## src/rtl/microseq_stack_if.sv

```systemverilog
// microseq_stack_if -- microword/condition bus between the microcode ROM side
// and the microprogram sequencer.
//   master: drives HOLD, OP, CSEL, CPOL, BR_ADDR, MAP_ADDR, COND;
//           observes CAR, STK_FULL, STK_EMPTY, CNT_ZERO, ERR.
//   slave : the sequencer (microseq_stack).
interface microseq_stack_if #(
  parameter int unsigned AW    = 11,
  parameter int unsigned NCOND = 16
) ();
  localparam int unsigned CW = (NCOND > 1) ? $clog2(NCOND) : 1;

  logic             HOLD;
  logic [2:0]       OP;
  logic [CW-1:0]    CSEL;
  logic             CPOL;
  logic [AW-1:0]    BR_ADDR;
  logic [AW-1:0]    MAP_ADDR;
  logic [NCOND-1:0] COND;
  logic [AW-1:0]    CAR;
  logic             STK_FULL;
  logic             STK_EMPTY;
  logic             CNT_ZERO;
  logic             ERR;

  modport master (
    output HOLD, OP, CSEL, CPOL, BR_ADDR, MAP_ADDR, COND,
    input  CAR, STK_FULL, STK_EMPTY, CNT_ZERO, ERR
  );

  modport slave (
    input  HOLD, OP, CSEL, CPOL, BR_ADDR, MAP_ADDR, COND,
    output CAR, STK_FULL, STK_EMPTY, CNT_ZERO, ERR
  );
endinterface

```

## src/rtl/microseq_stack.sv

```systemverilog
// microseq_stack -- microprogram sequencer producing the control address
// register (CAR) for the microcode ROM. Supports conditional jump, opcode
// mapping, subroutine call/return via a LIFO return-address stack, a loop
// counter, and restart.
//
// Ports:
//   CLK  - system clock, rising edge
//   RST  - asynchronous active-high reset
//   bus  - microseq_stack_if.slave: HOLD/OP/CSEL/CPOL/BR_ADDR/MAP_ADDR/COND in,
//          CAR/STK_FULL/STK_EMPTY/CNT_ZERO/ERR out
//
// Build option: define MSEQ_ERR_TRAP_EN to vector CAR to TRAP_ADDR on stack
// overflow/underflow instead of falling through to CAR+1.
module microseq_stack #(
  parameter int unsigned   AW          = 11,
  parameter int unsigned   STACK_DEPTH = 4,
  parameter int unsigned   NCOND       = 16,
  parameter int unsigned   CNT_W       = 8,
  parameter logic [AW-1:0] TRAP_ADDR   = 11'h7F0
) (
  input  logic               CLK,
  input  logic               RST,
  microseq_stack_if.slave    bus
);

  localparam int unsigned SPW = $clog2(STACK_DEPTH + 1);
  localparam int unsigned IW  = (STACK_DEPTH > 1) ? $clog2(STACK_DEPTH) : 1;

  typedef enum logic [2:0] {
    OP_CONT    = 3'b000,
    OP_JUMP    = 3'b001,
    OP_MAP     = 3'b010,
    OP_CALL    = 3'b011,
    OP_RET     = 3'b100,
    OP_LDCNT   = 3'b101,
    OP_LOOP    = 3'b110,
    OP_RESTART = 3'b111
  } op_e;

  logic [AW-1:0]    car_q, car_d;
  logic [SPW-1:0]   sp_q, sp_d;
  logic [CNT_W-1:0] cnt_q, cnt_d;
  logic             err_q, err_d;
  logic [AW-1:0]    stk_q [STACK_DEPTH];

  op_e              op;
  logic             cond_raw;
  logic             c;
  logic             full, empty;
  logic             push;
  logic [AW-1:0]    inc;
  logic [AW-1:0]    fault_car;
  logic [IW-1:0]    wr_idx, top_idx;

  assign op    = op_e'(bus.OP);
  assign inc   = car_q + 1'b1;
  assign full  = (sp_q == SPW'(STACK_DEPTH));
  assign empty = (sp_q == '0);

  // Push goes to slot SP, the top of stack lives at SP-1; both are only
  // used when in range (not full / not empty respectively).
  assign wr_idx  = IW'(sp_q);
  assign top_idx = IW'(sp_q - 1'b1);

`ifdef MSEQ_ERR_TRAP_EN
  assign fault_car = TRAP_ADDR;
`else
  assign fault_car = inc;
`endif

  // Out-of-range select reads as a constant 0 before polarity is applied.
  always_comb begin
    cond_raw = 1'b0;
    if (32'(bus.CSEL) < NCOND) cond_raw = bus.COND[bus.CSEL];
  end
  assign c = cond_raw ^ bus.CPOL;

  always_comb begin
    car_d = car_q;
    sp_d  = sp_q;
    cnt_d = cnt_q;
    err_d = err_q;
    push  = 1'b0;
    if (!bus.HOLD) begin
      case (op)
        OP_CONT: car_d = inc;
        OP_JUMP: car_d = c ? bus.BR_ADDR : inc;
        OP_MAP:  car_d = bus.MAP_ADDR;
        OP_CALL: begin
          if (!c) begin
            car_d = inc;
          end else if (full) begin
            car_d = fault_car;
            err_d = 1'b1;
          end else begin
            push  = 1'b1;
            sp_d  = sp_q + 1'b1;
            car_d = bus.BR_ADDR;
          end
        end
        OP_RET: begin
          if (!c) begin
            car_d = inc;
          end else if (empty) begin
            car_d = fault_car;
            err_d = 1'b1;
          end else begin
            sp_d  = sp_q - 1'b1;
            car_d = stk_q[top_idx];
          end
        end
        OP_LDCNT: begin
          cnt_d = bus.BR_ADDR[CNT_W-1:0];
          car_d = inc;
        end
        OP_LOOP: begin
          if (cnt_q != '0) begin
            cnt_d = cnt_q - 1'b1;
            car_d = bus.BR_ADDR;
          end else begin
            car_d = inc;
          end
        end
        OP_RESTART: begin
          car_d = '0;
          sp_d  = '0;
          cnt_d = '0;
        end
        default: ;
      endcase
    end
  end

  always_ff @(posedge CLK or posedge RST) begin
    if (RST) begin
      car_q <= '0;
      sp_q  <= '0;
      cnt_q <= '0;
      err_q <= 1'b0;
      for (int unsigned i = 0; i < STACK_DEPTH; i++) stk_q[i] <= '0;
    end else begin
      car_q <= car_d;
      sp_q  <= sp_d;
      cnt_q <= cnt_d;
      err_q <= err_d;
      if (push) stk_q[wr_idx] <= inc;
    end
  end

  assign bus.CAR       = car_q;
  assign bus.STK_FULL  = full;
  assign bus.STK_EMPTY = empty;
  assign bus.CNT_ZERO  = (cnt_q == '0);
  assign bus.ERR       = err_q;

endmodule

```

## src/flat_wrapper.sv

```systemverilog
// flat-port wrapper written by rule: the top's interface ports become plain ports
module microseq_stack_flat 
#(
  parameter int unsigned   AW          = 11,
  parameter int unsigned   STACK_DEPTH = 4,
  parameter int unsigned   NCOND       = 16,
  parameter int unsigned   CNT_W       = 8,
  parameter logic [AW-1:0] TRAP_ADDR   = 11'h7F0
)
  (CLK, RST, bus_HOLD, bus_OP, bus_CSEL, bus_CPOL, bus_BR_ADDR, bus_MAP_ADDR, bus_COND, bus_CAR, bus_STK_FULL, bus_STK_EMPTY, bus_CNT_ZERO, bus_ERR);
  microseq_stack_if #(.AW(AW), .NCOND(NCOND)) bus_i ();
  input  logic CLK;
  input  logic RST;
  input wire logic [$bits(bus_i.HOLD)-1:0] bus_HOLD;
  input wire logic [$bits(bus_i.OP)-1:0] bus_OP;
  input wire logic [$bits(bus_i.CSEL)-1:0] bus_CSEL;
  input wire logic [$bits(bus_i.CPOL)-1:0] bus_CPOL;
  input wire logic [$bits(bus_i.BR_ADDR)-1:0] bus_BR_ADDR;
  input wire logic [$bits(bus_i.MAP_ADDR)-1:0] bus_MAP_ADDR;
  input wire logic [$bits(bus_i.COND)-1:0] bus_COND;
  output wire logic [$bits(bus_i.CAR)-1:0] bus_CAR;
  output wire logic [$bits(bus_i.STK_FULL)-1:0] bus_STK_FULL;
  output wire logic [$bits(bus_i.STK_EMPTY)-1:0] bus_STK_EMPTY;
  output wire logic [$bits(bus_i.CNT_ZERO)-1:0] bus_CNT_ZERO;
  output wire logic [$bits(bus_i.ERR)-1:0] bus_ERR;
  assign bus_i.HOLD = bus_HOLD;
  assign bus_i.OP = bus_OP;
  assign bus_i.CSEL = bus_CSEL;
  assign bus_i.CPOL = bus_CPOL;
  assign bus_i.BR_ADDR = bus_BR_ADDR;
  assign bus_i.MAP_ADDR = bus_MAP_ADDR;
  assign bus_i.COND = bus_COND;
  assign bus_CAR = bus_i.CAR;
  assign bus_STK_FULL = bus_i.STK_FULL;
  assign bus_STK_EMPTY = bus_i.STK_EMPTY;
  assign bus_CNT_ZERO = bus_i.CNT_ZERO;
  assign bus_ERR = bus_i.ERR;
  microseq_stack #(.AW(AW), .STACK_DEPTH(STACK_DEPTH), .NCOND(NCOND), .CNT_W(CNT_W), .TRAP_ADDR(TRAP_ADDR)) u_core (.CLK(CLK), .RST(RST), .bus(bus_i));
endmodule
```

## config.mk

```make
export PLATFORM = ihp-sg13g2
export DESIGN_NAME = microseq_stack_flat
export DESIGN_NICKNAME = d
export VERILOG_FILES = /design/src/rtl/microseq_stack_if.sv /design/src/rtl/microseq_stack.sv /design/src/flat_wrapper.sv
export SDC_FILE = /design/constraint.sdc
export NUM_CORES = 1
export LEC_CHECK = 0
export CELL_PAD_IN_SITES_DETAIL_PLACEMENT = 1
export CELL_PAD_IN_SITES_GLOBAL_PLACEMENT = 2
export CORE_MARGIN = 20
export CORE_UTILIZATION = 42
export CTS_CLUSTER_DIAMETER = 120
export DETAILED_ROUTE_END_ITERATION = 12
export DONT_BUFFER_PORTS = 1
export PLACE_DENSITY = 0.93
export RECOVER_POWER = 25
export SLEW_MARGIN = 25
export SYNTH_ARGS = -nofsm -noshare
export SYNTH_HDL_FRONTEND = slang
export SYNTH_SLANG_ARGS = --single-unit
```

## constraint.sdc

```tcl
create_clock -name CLK -period 1.7 [get_ports CLK]
set_input_delay 0.085 -clock CLK [delete_from_list [all_inputs] [get_ports CLK]]
set_output_delay 0.085 -clock CLK [all_outputs]
set_load 0.005 [all_outputs]
```

=== After elaboration in Yosys (flattened, before gate mapping) ===
Index checks and enable logic that the tools add are counted.

* Register bits after elaboration: 67
* Input bits: 49
* Output and inout bits: 15
* Logic and storage cells: 78

* Add/sub/neg operators: 4
* $lt $le $gt $ge: 4
* Equal/unequal tests: 15
* Multiplexer cells: 31
* Bitwise operators: 4
* Reductions and logical operators: 12

{| class="wikitable"
|+ Operators with widths
! operator !! number
|-
| $mux W11 || 9
|-
| $pmux W11 S7 || 1
|-
| $bwmux W44 || 1
|-
| $pmux W8 S3 || 1
|-
| $bmux W11 S2 || 1
|-
| $demux W11 S2 || 1
|-
| $eq A3 B3 Y1 const B || 5
|-
| $mux W3 || 4
|-
| $reduce_and A6 Y1 || 2
|-
| $add A11 B1 Y11 const B || 1
|-
| $mux W1 || 9
|-
| $pmux W3 S3 || 1
|-
| $logic_not A8 Y1 || 1
|-
| $mux W8 || 1
|-
| $ne A2 B2 Y1 const B || 4
|-
| $reduce_bool A8 Y1 || 1
|-
| $sub A8 B1 Y8 const B || 1
|-
| $eq A3 B2 Y1 const B || 2
|-
| $ge A3 B3 Y1 const B || 2
|-
| $logic_not A3 Y1 || 2
|-
| $ne A2 B1 Y1 const B || 3
|-
| $not A2 Y3 || 2
|-
| $reduce_bool A3 Y1 || 2
|-
| $lt A4 B5 Y1 const B || 1
|-
| 12 further kinds || 12
|}

=== Longest topological paths before layout ===
Gate-level depths: netlist (run 1).

* Depth in word-level cells: 8
* Gate-level depth with buffers: 10
* Gate-level depth less buffers: 7

=== Least setup slack after synthesis (run 1) ===
Ideal clock, no wire load.

* Path kind: input port to flip-flop
* Start point: in bus_CSEL[3]
* End point: reg u_core.stk_q[24] (netlist name)
* Library setup time: 125 ps
* Data arrival time: 1,303 ps
* Data required time: 1,575 ps
* Path slack: 272 ps
* Stages on the path: 10
* Path buffers: 3
* Cells stage by stage: buf_8 -> mux4_1 -> mux4_1 -> xnor2_1 -> or4_1 -> buf_4 -> nor3_2 -> buf_8 -> nor2_1 -> a21oi_1

* Cells in the longest elaborated chain, start to end: 6

{| class="wikitable"
|+ Ends and longest elaborated chain
! what !! line !! RTL
|-
| start: declaration || flat_wrapper.sv:16 || <nowiki>input wire logic [$bits(bus_i.CSEL)-1:0] bus_CSEL;</nowiki>
|-
| $bmux W1 S4 || microseq_stack.sv:74 || <nowiki>if (32'(bus.CSEL) < NCOND) cond_raw = bus.COND[bus.CSEL];</nowiki>
|-
| $mux W1 (not written as such) || microseq_stack.sv:74 ||
|-
| $xor A1 B1 Y1 || microseq_stack.sv:76 || <nowiki>assign c = cond_raw ^ bus.CPOL;</nowiki>
|-
| $mux W1 || microseq_stack.sv:90 || <nowiki>if (!c) begin</nowiki>
|-
| $mux W1 || microseq_stack.sv:85 || <nowiki>case (op)</nowiki>
|-
| $mux W1 || microseq_stack.sv:84 || <nowiki>if (!bus.HOLD) begin</nowiki>
|-
| end signal: indexed assignment || microseq_stack.sv:146 || <nowiki>if (push) stk_q[wr_idx] <= inc;</nowiki>
|-
| end: declaration || microseq_stack.sv:44 || <nowiki>logic [AW-1:0] stk_q [STACK_DEPTH];</nowiki>
|}

Every way passes these cells. The select of a mux whose other input is x is not followed.
A chain may end at the register's enable or synchronous reset.

=== Worst setup path after layout (run 1) ===
* Start point: reg u_core.sp_q[1]
* End point: reg u_core.car_q[2] (netlist: u_core.bus.CAR[2])

* Cells in the longest elaborated chain, start to end: 8
* Elaborated cells between the ends (all ways): 12
* Classes of those cells: add/sub (1); eq/ne (1); mux (8); bitwise (1); reduce/logical (1)

{| class="wikitable"
|+ Ends and longest elaborated chain
! what !! line !! RTL
|-
| start: declaration || microseq_stack.sv:41 || <nowiki>logic [SPW-1:0] sp_q, sp_d;</nowiki>
|-
| start signal: assignment || microseq_stack.sv:143 || <nowiki>sp_q <= sp_d;</nowiki>
|-
| $sub A3 B1 Y3 || microseq_stack.sv:63 || <nowiki>assign top_idx = IW'(sp_q - 1'b1);</nowiki>
|-
| $not A2 Y3 (not written as such) || microseq_stack.sv:109 || <nowiki>car_d = stk_q[top_idx];</nowiki>
|-
| $bmux W11 S2 || microseq_stack.sv:109 ||
|-
| $mux W11 (not written as such) (2 in series) || microseq_stack.sv:109 ||
|-
| $mux W11 || microseq_stack.sv:104 || <nowiki>end else if (empty) begin</nowiki>
|-
| $mux W11 || microseq_stack.sv:102 || <nowiki>if (!c) begin</nowiki>
|-
| $pmux W11 S7 (*) || microseq_stack.sv:85 ||
|-
| end signal: assignment || microseq_stack.sv:142 || <nowiki>car_q <= car_d;</nowiki>
|-
| end: declaration || microseq_stack.sv:40 || <nowiki>logic [AW-1:0] car_q, car_d;</nowiki>
|}

Mark *: on every way between the ends. The rest lies on a longest branch, timed or not. The select of a mux whose other input is x is not followed.

==> impl_metrics.toml, run 1 <==
[floorplanning]
die-height_um = 169
initial_core_util = 0.437
dieArea_mm2 = 0.0287
io_pins = 64
core_mm2 = 0.0161
fp.dieW_um = 169
rows = 33
n_tap_cell = 0

[synth]
ys_ff_latch = 67
syn_inst = 423
yosysTopAreaCell = "dfrbpq_1"
synth_nets = 472
yosys_warnings = 1
synthesis.area_mm2 = 0.00704
synth_top_area_share = 0.466
ys_seq_area_frac = 0.466
synth.distinct_cells = 28
syn_area_per_cell_um2 = 16.6
yosys-top-cells-area = "dfrbpq_1 47%, mux4_1 8.7%, a21oi_1 7.0%"

[cts]
cts_resized = 0
h-tree-depth = 4
clock_sinks = 67
clkTransAtPathRegs_ps = 30
clk_path_buf_depth = 2
cts_tree = "done"
cts_root_buf = "buf_4"
clk_latency_ps = 330
cts_made_buffers = 17

[timing]
period_share = 0.947
hold_viol_final = 0
tightest_slew_ps = 390
fin_crit_ps = 1610
max_freq_ghz = 0.621
maxSlewHeadroom = 0.845
fin_ws_ps = 90.0
fanout_violations = 1
maxSlewViolCount = 0
skew_ps = 3.92
setup_viol = 0

[placement]
placed_cell_area_mm2 = 0.00720
place_hpwl_um = 12700
gp_congestion = 0.505
place_ws_ps = 109
port_buffers = 0

[critical_path]
crit_path_start_kind = "register"
endpoint_kind = "register"
slowest_delay_ps = 390
reg2reg_slack_ps = 90
reg2reg_to = "u_core.bus.CAR[2]"
crit_family = "buffers and inverters"
crit_chain = "buf_1 > mux4_1 > nand2_1 > o21ai_1 > a22oi_1 > a22oi_1 > dlygate4sd3_1"
r2r_cells = 7
cp_data_arrival_time_ps = 1820
critPathBufInv = 2
crit_slowest_cell = "dlygate4sd3_1"
required_ps = 1910
critical_path_class = "reg2reg"
crit-reg2reg-launch = "u_core.sp_q[1]"
critPathMaxFanout = 8
cpMostUsedCell = "a22oi_1"

[run_status]
violations = "fanout limit"
outcome = "finished with violations"

[grt]
gr-usage-metal2 = 0.225
grt_max_degree = 25
metal3_usage = 0.108
grt_pass1_vias = 3541
use_metal4 = 0.00257
antenna_found_initial = 0
grt_overflow = 0
grt.busiest_layer = "Metal2"
grt_usage = 0.0800
grt_first_pass_wirelength_um = 25500

[power]
power_mw = 5.96
leakage_nw = 505
power.density_mw_per_mm2 = 744
ir_drop_mv = 7.50

[cells_and_area]
final_area_mm2 = 0.00801
layout.cells.most_common = "dfrbpq_1"
n_fill_cell = 1076
finish.utilization = 0.497
final_cell_mix = "67 x dfrbpq_1, 56 x nor2_1, 54 x a21oi_1"
final_nets = 535
antennaDiodeCount = 0
layout-drive-gt1-share = 0.0604
syn_to_final_growth_pct = 13.8

[hold_path]
min_path_cells = 4
worstHoldEndpoint = "u_core.cnt_q[6]"
worstHoldStart = "bus_BR_ADDR[6]"
min_path_type = "in2reg"

[route]
antenna_left = 0
viasPerCell = 7.11
wl_per_cell_um = 34.4
drc = 0
drt_pre_antenna_iters = 4
vias = 3534
drt_wl_total_um = 17100
drt_iter0_markers = 241

[run]
cap_viol_max_count = 0
## cells in the mapped netlist (all sizes together)
| cell | count |
|---|---|
| mux4 | 16 |
| xnor2 | 11 |
| a21oi | 54 |
| buf | 35 |
| or2 | 1 |
| nor2 | 59 |
| and2 | 11 |
| nand3 | 13 |
| nor3 | 12 |
| a21o | 10 |
| nand2b | 11 |
| nand4 | 2 |
| mux2 | 4 |
| a22oi | 22 |
| o21ai | 27 |
| inv | 20 |
| nand2 | 29 |
| a221oi | 9 |
| dfrbpq | 67 |
| nor2b | 6 |
| or4 | 1 |
| nor4 | 2 |
| or3 | 1 |
## registers in the layout, summed over array words and instances, names as in the netlist
register and count:
u_core.sp_q 3, u_core.bus.CAR 11, u_core.bus.ERR 1, u_core.cnt_q 8, u_core.stk_q 44
## logic make-up after synthesis
family,Yosys count,share of synthesized area
AND/OR/NAND/NOR,148,0.176
AO/OA/AOI/OAI,122,0.175
flip-flops,67,0.466
buffers and inverters,55,0.0634
multiplexers,20,0.0969
XOR/XNOR,11,0.0227
## repair_timing
item,CTS,global route
setup buffers,0,2
hold buffers,19,0
endpoints found under the hold margin,22,0
setup endpoints to repair,0,1
## power breakdown
| group | total [mW] | internal (mW) | switching (mW) |
|---|---|---|---|
| sequential | 3.26 | 2.98 | 0.285 |
| clock | 1.20 | 0.731 | 0.473 |
| combinational | 1.49 | 0.721 | 0.773 |
| total | 5.96 | 4.43 | 1.53 |
## routing by layer
metal / vias to the layer above / routed length, um
Metal5: - / 59
Metal4: 5 / 981
Metal3: 120 / 6470
Metal2: 1711 / 9600
Metal1: 1698 / -
## cell type report
type / count / area, um2 / share of cell area
multi-input cells: 301 / 3310 / 0.413
flip-flops and latches: 67 / 3280 / 0.410
repair buffers: 79 / 846 / 0.106
clock buffers: 17 / 392 / 0.0489
inverters: 20 / 109 / 0.0136
clock inverters: 13 / 70.8 / 0.00883
## through the flow
step / hold WS [ps] / std cells / TNS [ps]
after floorplan: 187 / 423 / 0
after global placement: 201 / 443 / 0
after detailed placement: 203 / 443 / 0
after CTS: 3.28 / 492 / 0
after global routing: 4.25 / 497 / -7.45
final: 11.5 / 497 / 0
## how the worst max path moves through the flow
| stage | slack (ps) | startpoint | to | depth (start not counted) |
|---|---|---|---|---|
| 2_1_floorplan | 240 | RST | u_core.bus.CAR[0] | 1 |
| 3_3_place_gp | 160 | bus_CSEL[3] | u_core.stk_q[26] | 9 |
| 3_5_place_dp | 110 | bus_CSEL[3] | u_core.stk_q[28] | 9 |
| 4_1_cts | 20 | u_core.bus.CAR[0] | u_core.bus.CAR[2] | 7 |
| 5_1_grt | -7 | u_core.sp_q[1] | u_core.bus.CAR[2] | 7 |
| 6_report | 90 | u_core.sp_q[1] | u_core.bus.CAR[2] | 7 |
## worst register-to-register path, stage by stage (launching register included)
cell	delay [ps]
dfrbpq_1	220
buf_1	230
mux4_1	300
nand2_1	50
o21ai_1	90
a22oi_1	130
a22oi_1	70
dlygate4sd3_1	390
No activity file was read; power rests on OpenSTA's default activity.
==> run 2: changes to the inputs <==
Settings changed: ABC_AREA set to 1, CORE_UTILIZATION 42 to 40, CTS_BUF_LIST set to sg13g2_buf_16.
==> run 2 against run 1 <==
  * The flow still finishes with violations (fanout limit)
  * Critical endpoint is now u_core.bus.CAR[10]
  * Critical path depth up 2
  * Synthesized cell count is 29% higher
  * Worst setup slack improved by 47 ps
  * Hold slack improved by 4.1 ps
  * Count of clock-buffer cells in the layout unchanged
  * Utilization is 2.5 points lower
  * Synthesized area increased by 8.4%
  * Non-clock buffer count fell by 14
  * Clock skew rose by 3.0 ps
  * Cell count rose by 23%
==> impl_metrics.toml, run 2 <==
[run_status]
outcome = "finished with violations"
violations = "fanout limit"

[timing]
maxSlewViolCount = 0
tightest_slew_ps = 366
hold_viol_final = 0
skew_ps = 6.96
setup_viol = 0
tns_ps = 0
fanout_violations = 1
fin_crit_ps = 1560
period_share = 0.920
max_freq_ghz = 0.640
maxSlewHeadroom = 0.854
grt_setup_unrepaired = "false"

[synth]
ys_ff_latch = 67
synth_common_cells = "115 x nand2_1, 67 x dfrbpq_1, 67 x nand3_1"
yosysTopAreaCell = "dfrbpq_1"
synth.distinct_cells = 30
yosys-top-cells-area = "dfrbpq_1 43%, nand2_1 11%, nand3_1 8.0%"
synthFlopType = "dfrbpq_1"
syn_inst = 545
syn_area_per_cell_um2 = 14.0
synth_top_area_share = 0.430
synth_nets = 594
yosysMostFrequentCell = "nand2_1"
yosys_warnings = 1
synthesis.area_mm2 = 0.00763
ys_seq_area_frac = 0.430

[critical_path]
crit_path_start_kind = "register"
endpoint_kind = "register"
r2r_cells = 9
critPathMaxFanout = 8
reg2reg_to = "u_core.bus.CAR[10]"
required_ps = 1780
crit-reg2reg-launch = "u_core.sp_q[1]"
cp_data_arrival_time_ps = 1650
reg2reg_slack_ps = 140
critical_path_class = "reg2reg"

[cells_and_area]
layout-drive-gt1-share = 0.154
syn_to_final_growth_pct = 12.7
antennaDiodeCount = 0
final_cell_mix = "114 x nand2_1, 67 x nand3_1, 67 x dfrbpq_1"
final_cell_count_no_fill = 612
final_nets = 650
largest_reg_flops = 44
layout.cells.most_common = "nand2_1"
regMostFlops = "u_core.stk_q"

[cts]
clk_path_buf_depth = 2
cts_tree = "done"
h-tree-depth = 4
cts_made_buffers = 17
clock_sinks = 67
clkTransAtPathRegs_ps = 20
clk_latency_ps = 210
cts_root_buf = "buf_16"

[route]
highest_layer = "Metal5"
dr_wl_metal4_um = 738
viasPerCell = 6.49
drt_iter0_markers = 228
wl_metal3_um = 7720
wl_per_cell_um = 30.7
antenna_left = 0
wl_metal2_um = 10300
drc = 0
drt_wl_total_um = 18800
vias = 3973
drt_pre_antenna_iters = 5

[grt]
grt_first_pass_wirelength_um = 29000
antenna_found_initial = 0
grt_pass1_vias = 4099
grt_usage = 0.0819
grt_overflow = 0
grt_max_degree = 17

[floorplanning]
n_tap_cell = 0
fp.dieW_um = 178
core_mm2 = 0.0182
rows = 35
io_pins = 64
die-height_um = 178
initial_core_util = 0.419
dieArea_mm2 = 0.0317

[hold_path]
worstHoldStart = "bus_HOLD"
worstHoldEndpoint = "u_core.bus.CAR[9]"
min_path_cells = 2
min_path_type = "in2reg"

[placement]
port_buffers = 0
gp_congestion = 0.473
dp.cells = 571
place_hpwl_um = 14500

[run]
cap_viol_max_count = 0

[power]
ir_drop_mv = 15.1
leakage_nw = 587
power.density_mw_per_mm2 = 740
power_mw = 6.37
## run 2: cell families after synthesis
logic type	synth area share
simple gates	0.350
flops	0.430
mux	0.00238
buf+inv	0.0851
compound gates	0.119
xor+xnor	0.0133
## run 2: routing by layer
layer / vias up / global-route usage
Metal1: 1990 / -
Metal2: 1878 / 0.219
Metal3: 100 / 0.117
Metal4: 5 / 0.00418
Metal5: - / 0
## run 2: worst max-delay path by stage
| stage | end | startpoint | cells past startpoint | slack (ps) |
|---|---|---|---|---|
| after detailed placement | u_core.bus.CAR[6] | u_core.cnt_q[0] | 13 | 10 |
| after CTS | u_core.bus.CAR[10] | u_core.cnt_q[0] | 11 | 20 |
| after floorplan | u_core.bus.CAR[0] | RST | 1 | 240 |
| after global routing | u_core.stk_q[43] | u_core.bus.CAR[0] | 8 | 4 |
| final | u_core.bus.CAR[10] | u_core.sp_q[1] | 9 | 140 |
| after global placement | u_core.bus.CAR[1] | u_core.cnt_q[0] | 13 | 40 |
## run 2: layout make-up
class | count | area (um2)
Fill cell | 1298 | 9620
Multi-Input combinational cell | 411 | 3710
Sequential cell | 67 | 3280
Clock buffer | 17 | 771
Timing Repair Buffer | 65 | 541
Inverter | 39 | 229
Clock inverter | 13 | 70.8
## run 2: timing repair
item | 4_1_cts | 5_1_grt
pin swaps | 0 | 9
hold endpoints to repair | 1 | 0
setup buffers | 0 | 10
gates resized for setup | 1 | 6
setup endpoints to repair | 3 | 23
hold buffers | 1 | 0
## run 2: critical path, cell delays in order, from the launching register on
cell      delay (ps)
dfrbpq_1         220
nor2_2           100
buf_1            150
buf_1            230
buf_1            230
a22oi_1          120
and2_1           120
o21ai_1          110
nor2b_1           70
a21oi_1           80
## run 2: where the power goes
group | switching [mW] | total (mW) | internal [mW]
Sequential | 0.239 | 3.05 | 2.81
Combinational | 0.811 | 1.26 | 0.446
Clock | 0.601 | 2.06 | 1.46
Total | 1.65 | 6.37 | 4.72
## run 2: metrics by stage
step / area (um2) / hold slack, ps / util / setup WS (ps)
final: 8600 / 15.6 / 0.472 / 137
after global routing: 8600 / 25.5 / 0.472 / 4.09
after CTS: 8510 / 11.7 / 0.467 / 19.2
after detailed placement: 7650 / 224 / 0.420 / 13.9
after global placement: 7650 / 208 / 0.420 / 44.3
after floorplan: 7630 / 201 / - / 236
==> run 3: changes to the inputs <==
Settings changed: RECOVER_POWER 25 to unset, SETUP_SLACK_MARGIN set to 0.3.
==> run 3 against run 2 <==
  * The flow still finishes with violations (fanout limit)
  * Clock power barely moved
  * Hold slack improved by 7.6 ps
  * Final area rose by 8.8%
  * Sequential power barely moved
  * Largest power group unchanged
==> impl_metrics.toml, run 3 (same netlist as run 2, synthesis figures left out) <==
[floorplanning]
die-height_um = 178
core_mm2 = 0.0182
n_tap_cell = 0
fp.dieW_um = 178
dieArea_mm2 = 0.0317
rows = 35
initial_core_util = 0.419
io_pins = 64

[timing]
fin_crit_ps = 1540
fin_ws_ps = 159
max_freq_ghz = 0.649
period_share = 0.906
tightest_slew_ps = 373
fanout_violations = 1
tns_ps = 0
hold_viol_final = 0
setup_viol = 0
skew_ps = 10.7
maxSlewViolCount = 0
grt_setup_unrepaired = "true"
maxSlewHeadroom = 0.851

[grt]
grt_max_degree = 17
grt_usage = 0.0858
grt_first_pass_wirelength_um = 30200
antenna_found_initial = 0
grt_pass1_vias = 4160
grt_overflow = 0

[critical_path]
endpoint_kind = "register"
crit_path_start_kind = "register"
cp_data_arrival_time_ps = 1620
critical_path_class = "reg2reg"
critPathMaxFanout = 5
required_ps = 1780

[cells_and_area]
multi_input_area_mm2 = 0.00385
layout.cells.most_common = "nand2_1"
syn_to_final_growth_pct = 22.6
regMostFlops = "u_core.stk_q"
largest_reg_flops = 44
final_cell_count_no_fill = 666
n_fill_cell = 1277
finish.utilization = 0.514
layout-drive-gt1-share = 0.234
register_area_mm2 = 0.00329
final_cell_mix = "100 x nand2_1, 84 x buf_1, 67 x nand3_1"
final_area_mm2 = 0.00936
antennaDiodeCount = 0
final_nets = 704

[route]
antenna_left = 0
drt_wl_total_um = 22700
vias = 4520
wl_per_cell_um = 34.1
viasPerCell = 6.79
drc = 0
drt_pre_antenna_iters = 4
drt_iter0_markers = 248

[power]
ir_drop_mv = 20.3
power.density_mw_per_mm2 = 720
leakage_nw = 545

[placement]
dp.cells = 576
port_buffers = 0
place_hpwl_um = 14500
gp_congestion = 0.472
placed_cell_area_mm2 = 0.00767
place_ws_ps = 34.0

[cts]
cts_root_buf = "buf_16"
h-tree-depth = 4
clk_latency_ps = 220
clk_path_buf_depth = 2
clkTransAtPathRegs_ps = 30
cts_tree = "done"
cts_made_buffers = 17
clock_sinks = 67

[run]
cap_viol_max_count = 0

[run_status]
outcome = "finished with violations"
violations = "fanout limit"

[hold_path]
min_path_type = "in2reg"
## run 3: worst paths after layout
path                                   start                  to  slack, ps  depth (start not counted)
setup / recovery           u_core.bus.CAR[0]  u_core.bus.CAR[10]        160                         10
hold / removal                      bus_HOLD   u_core.bus.CAR[9]         20                          2
setup reg to reg           u_core.bus.CAR[0]  u_core.bus.CAR[10]        160                         10
hold reg to reg              u_core.stk_q[4]     u_core.stk_q[4]        280                          2
max in group asynchronous                RST     u_core.cnt_q[5]       1050                          3
min in group asynchronous                RST    u_core.stk_q[30]         30                          1
## run 3: metrics by stage
step | total power [mW] | hold slack, ps
2_1_floorplan | 3.87 | 201
3_3_place_gp | 4.21 | 208
3_5_place_dp | 4.29 | 217
4_1_cts | 6.46 | 23.6
5_1_grt | 6.98 | 15.0
6_report | 6.74 | 23.2
## run 3: what timing repair did
item                                   4_1_cts  5_1_grt
hold buffers                                 1        1
setup endpoints to repair                   51       63
setup buffers                               20       38
endpoints found under the hold margin        1        1
pin swaps                                   11       31
resized for setup                           45       39
## run 3: area by class of cell
class	count	area share
multi-input cells	411	0.412
flip-flops and latches	67	0.351
repair buffers	119	0.122
clock buffers	17	0.0824
inverters	39	0.0252
clock inverters	13	0.00756
## run 3: power breakdown
part / switching (mW) / total [mW] / internal (mW)
logic: 0.988 / 1.58 / 0.591
clock network: 0.628 / 2.09 / 1.46
registers: 0.247 / 3.06 / 2.82
total: 1.86 / 6.74 / 4.87
## run 3: layer usage
layer	routed length, um	up-vias	GRT usage
Metal4	1480	4	0.00346
Metal5	25	-	0
Metal1	-	2090	-
Metal2	12500	2225	0.233
Metal3	8740	201	0.121
## run 3: worst max-delay path, stage by stage (launching register included)
cell and delay (ps):
dfrbpq_1 180, nand3_1 150, nor2b_2 110, nand3_1 150, nor2b_2 120, nand4_1 160, buf_2 140, xnor2_1 100
buf_2 140, nand2_1 90, a21oi_2 70
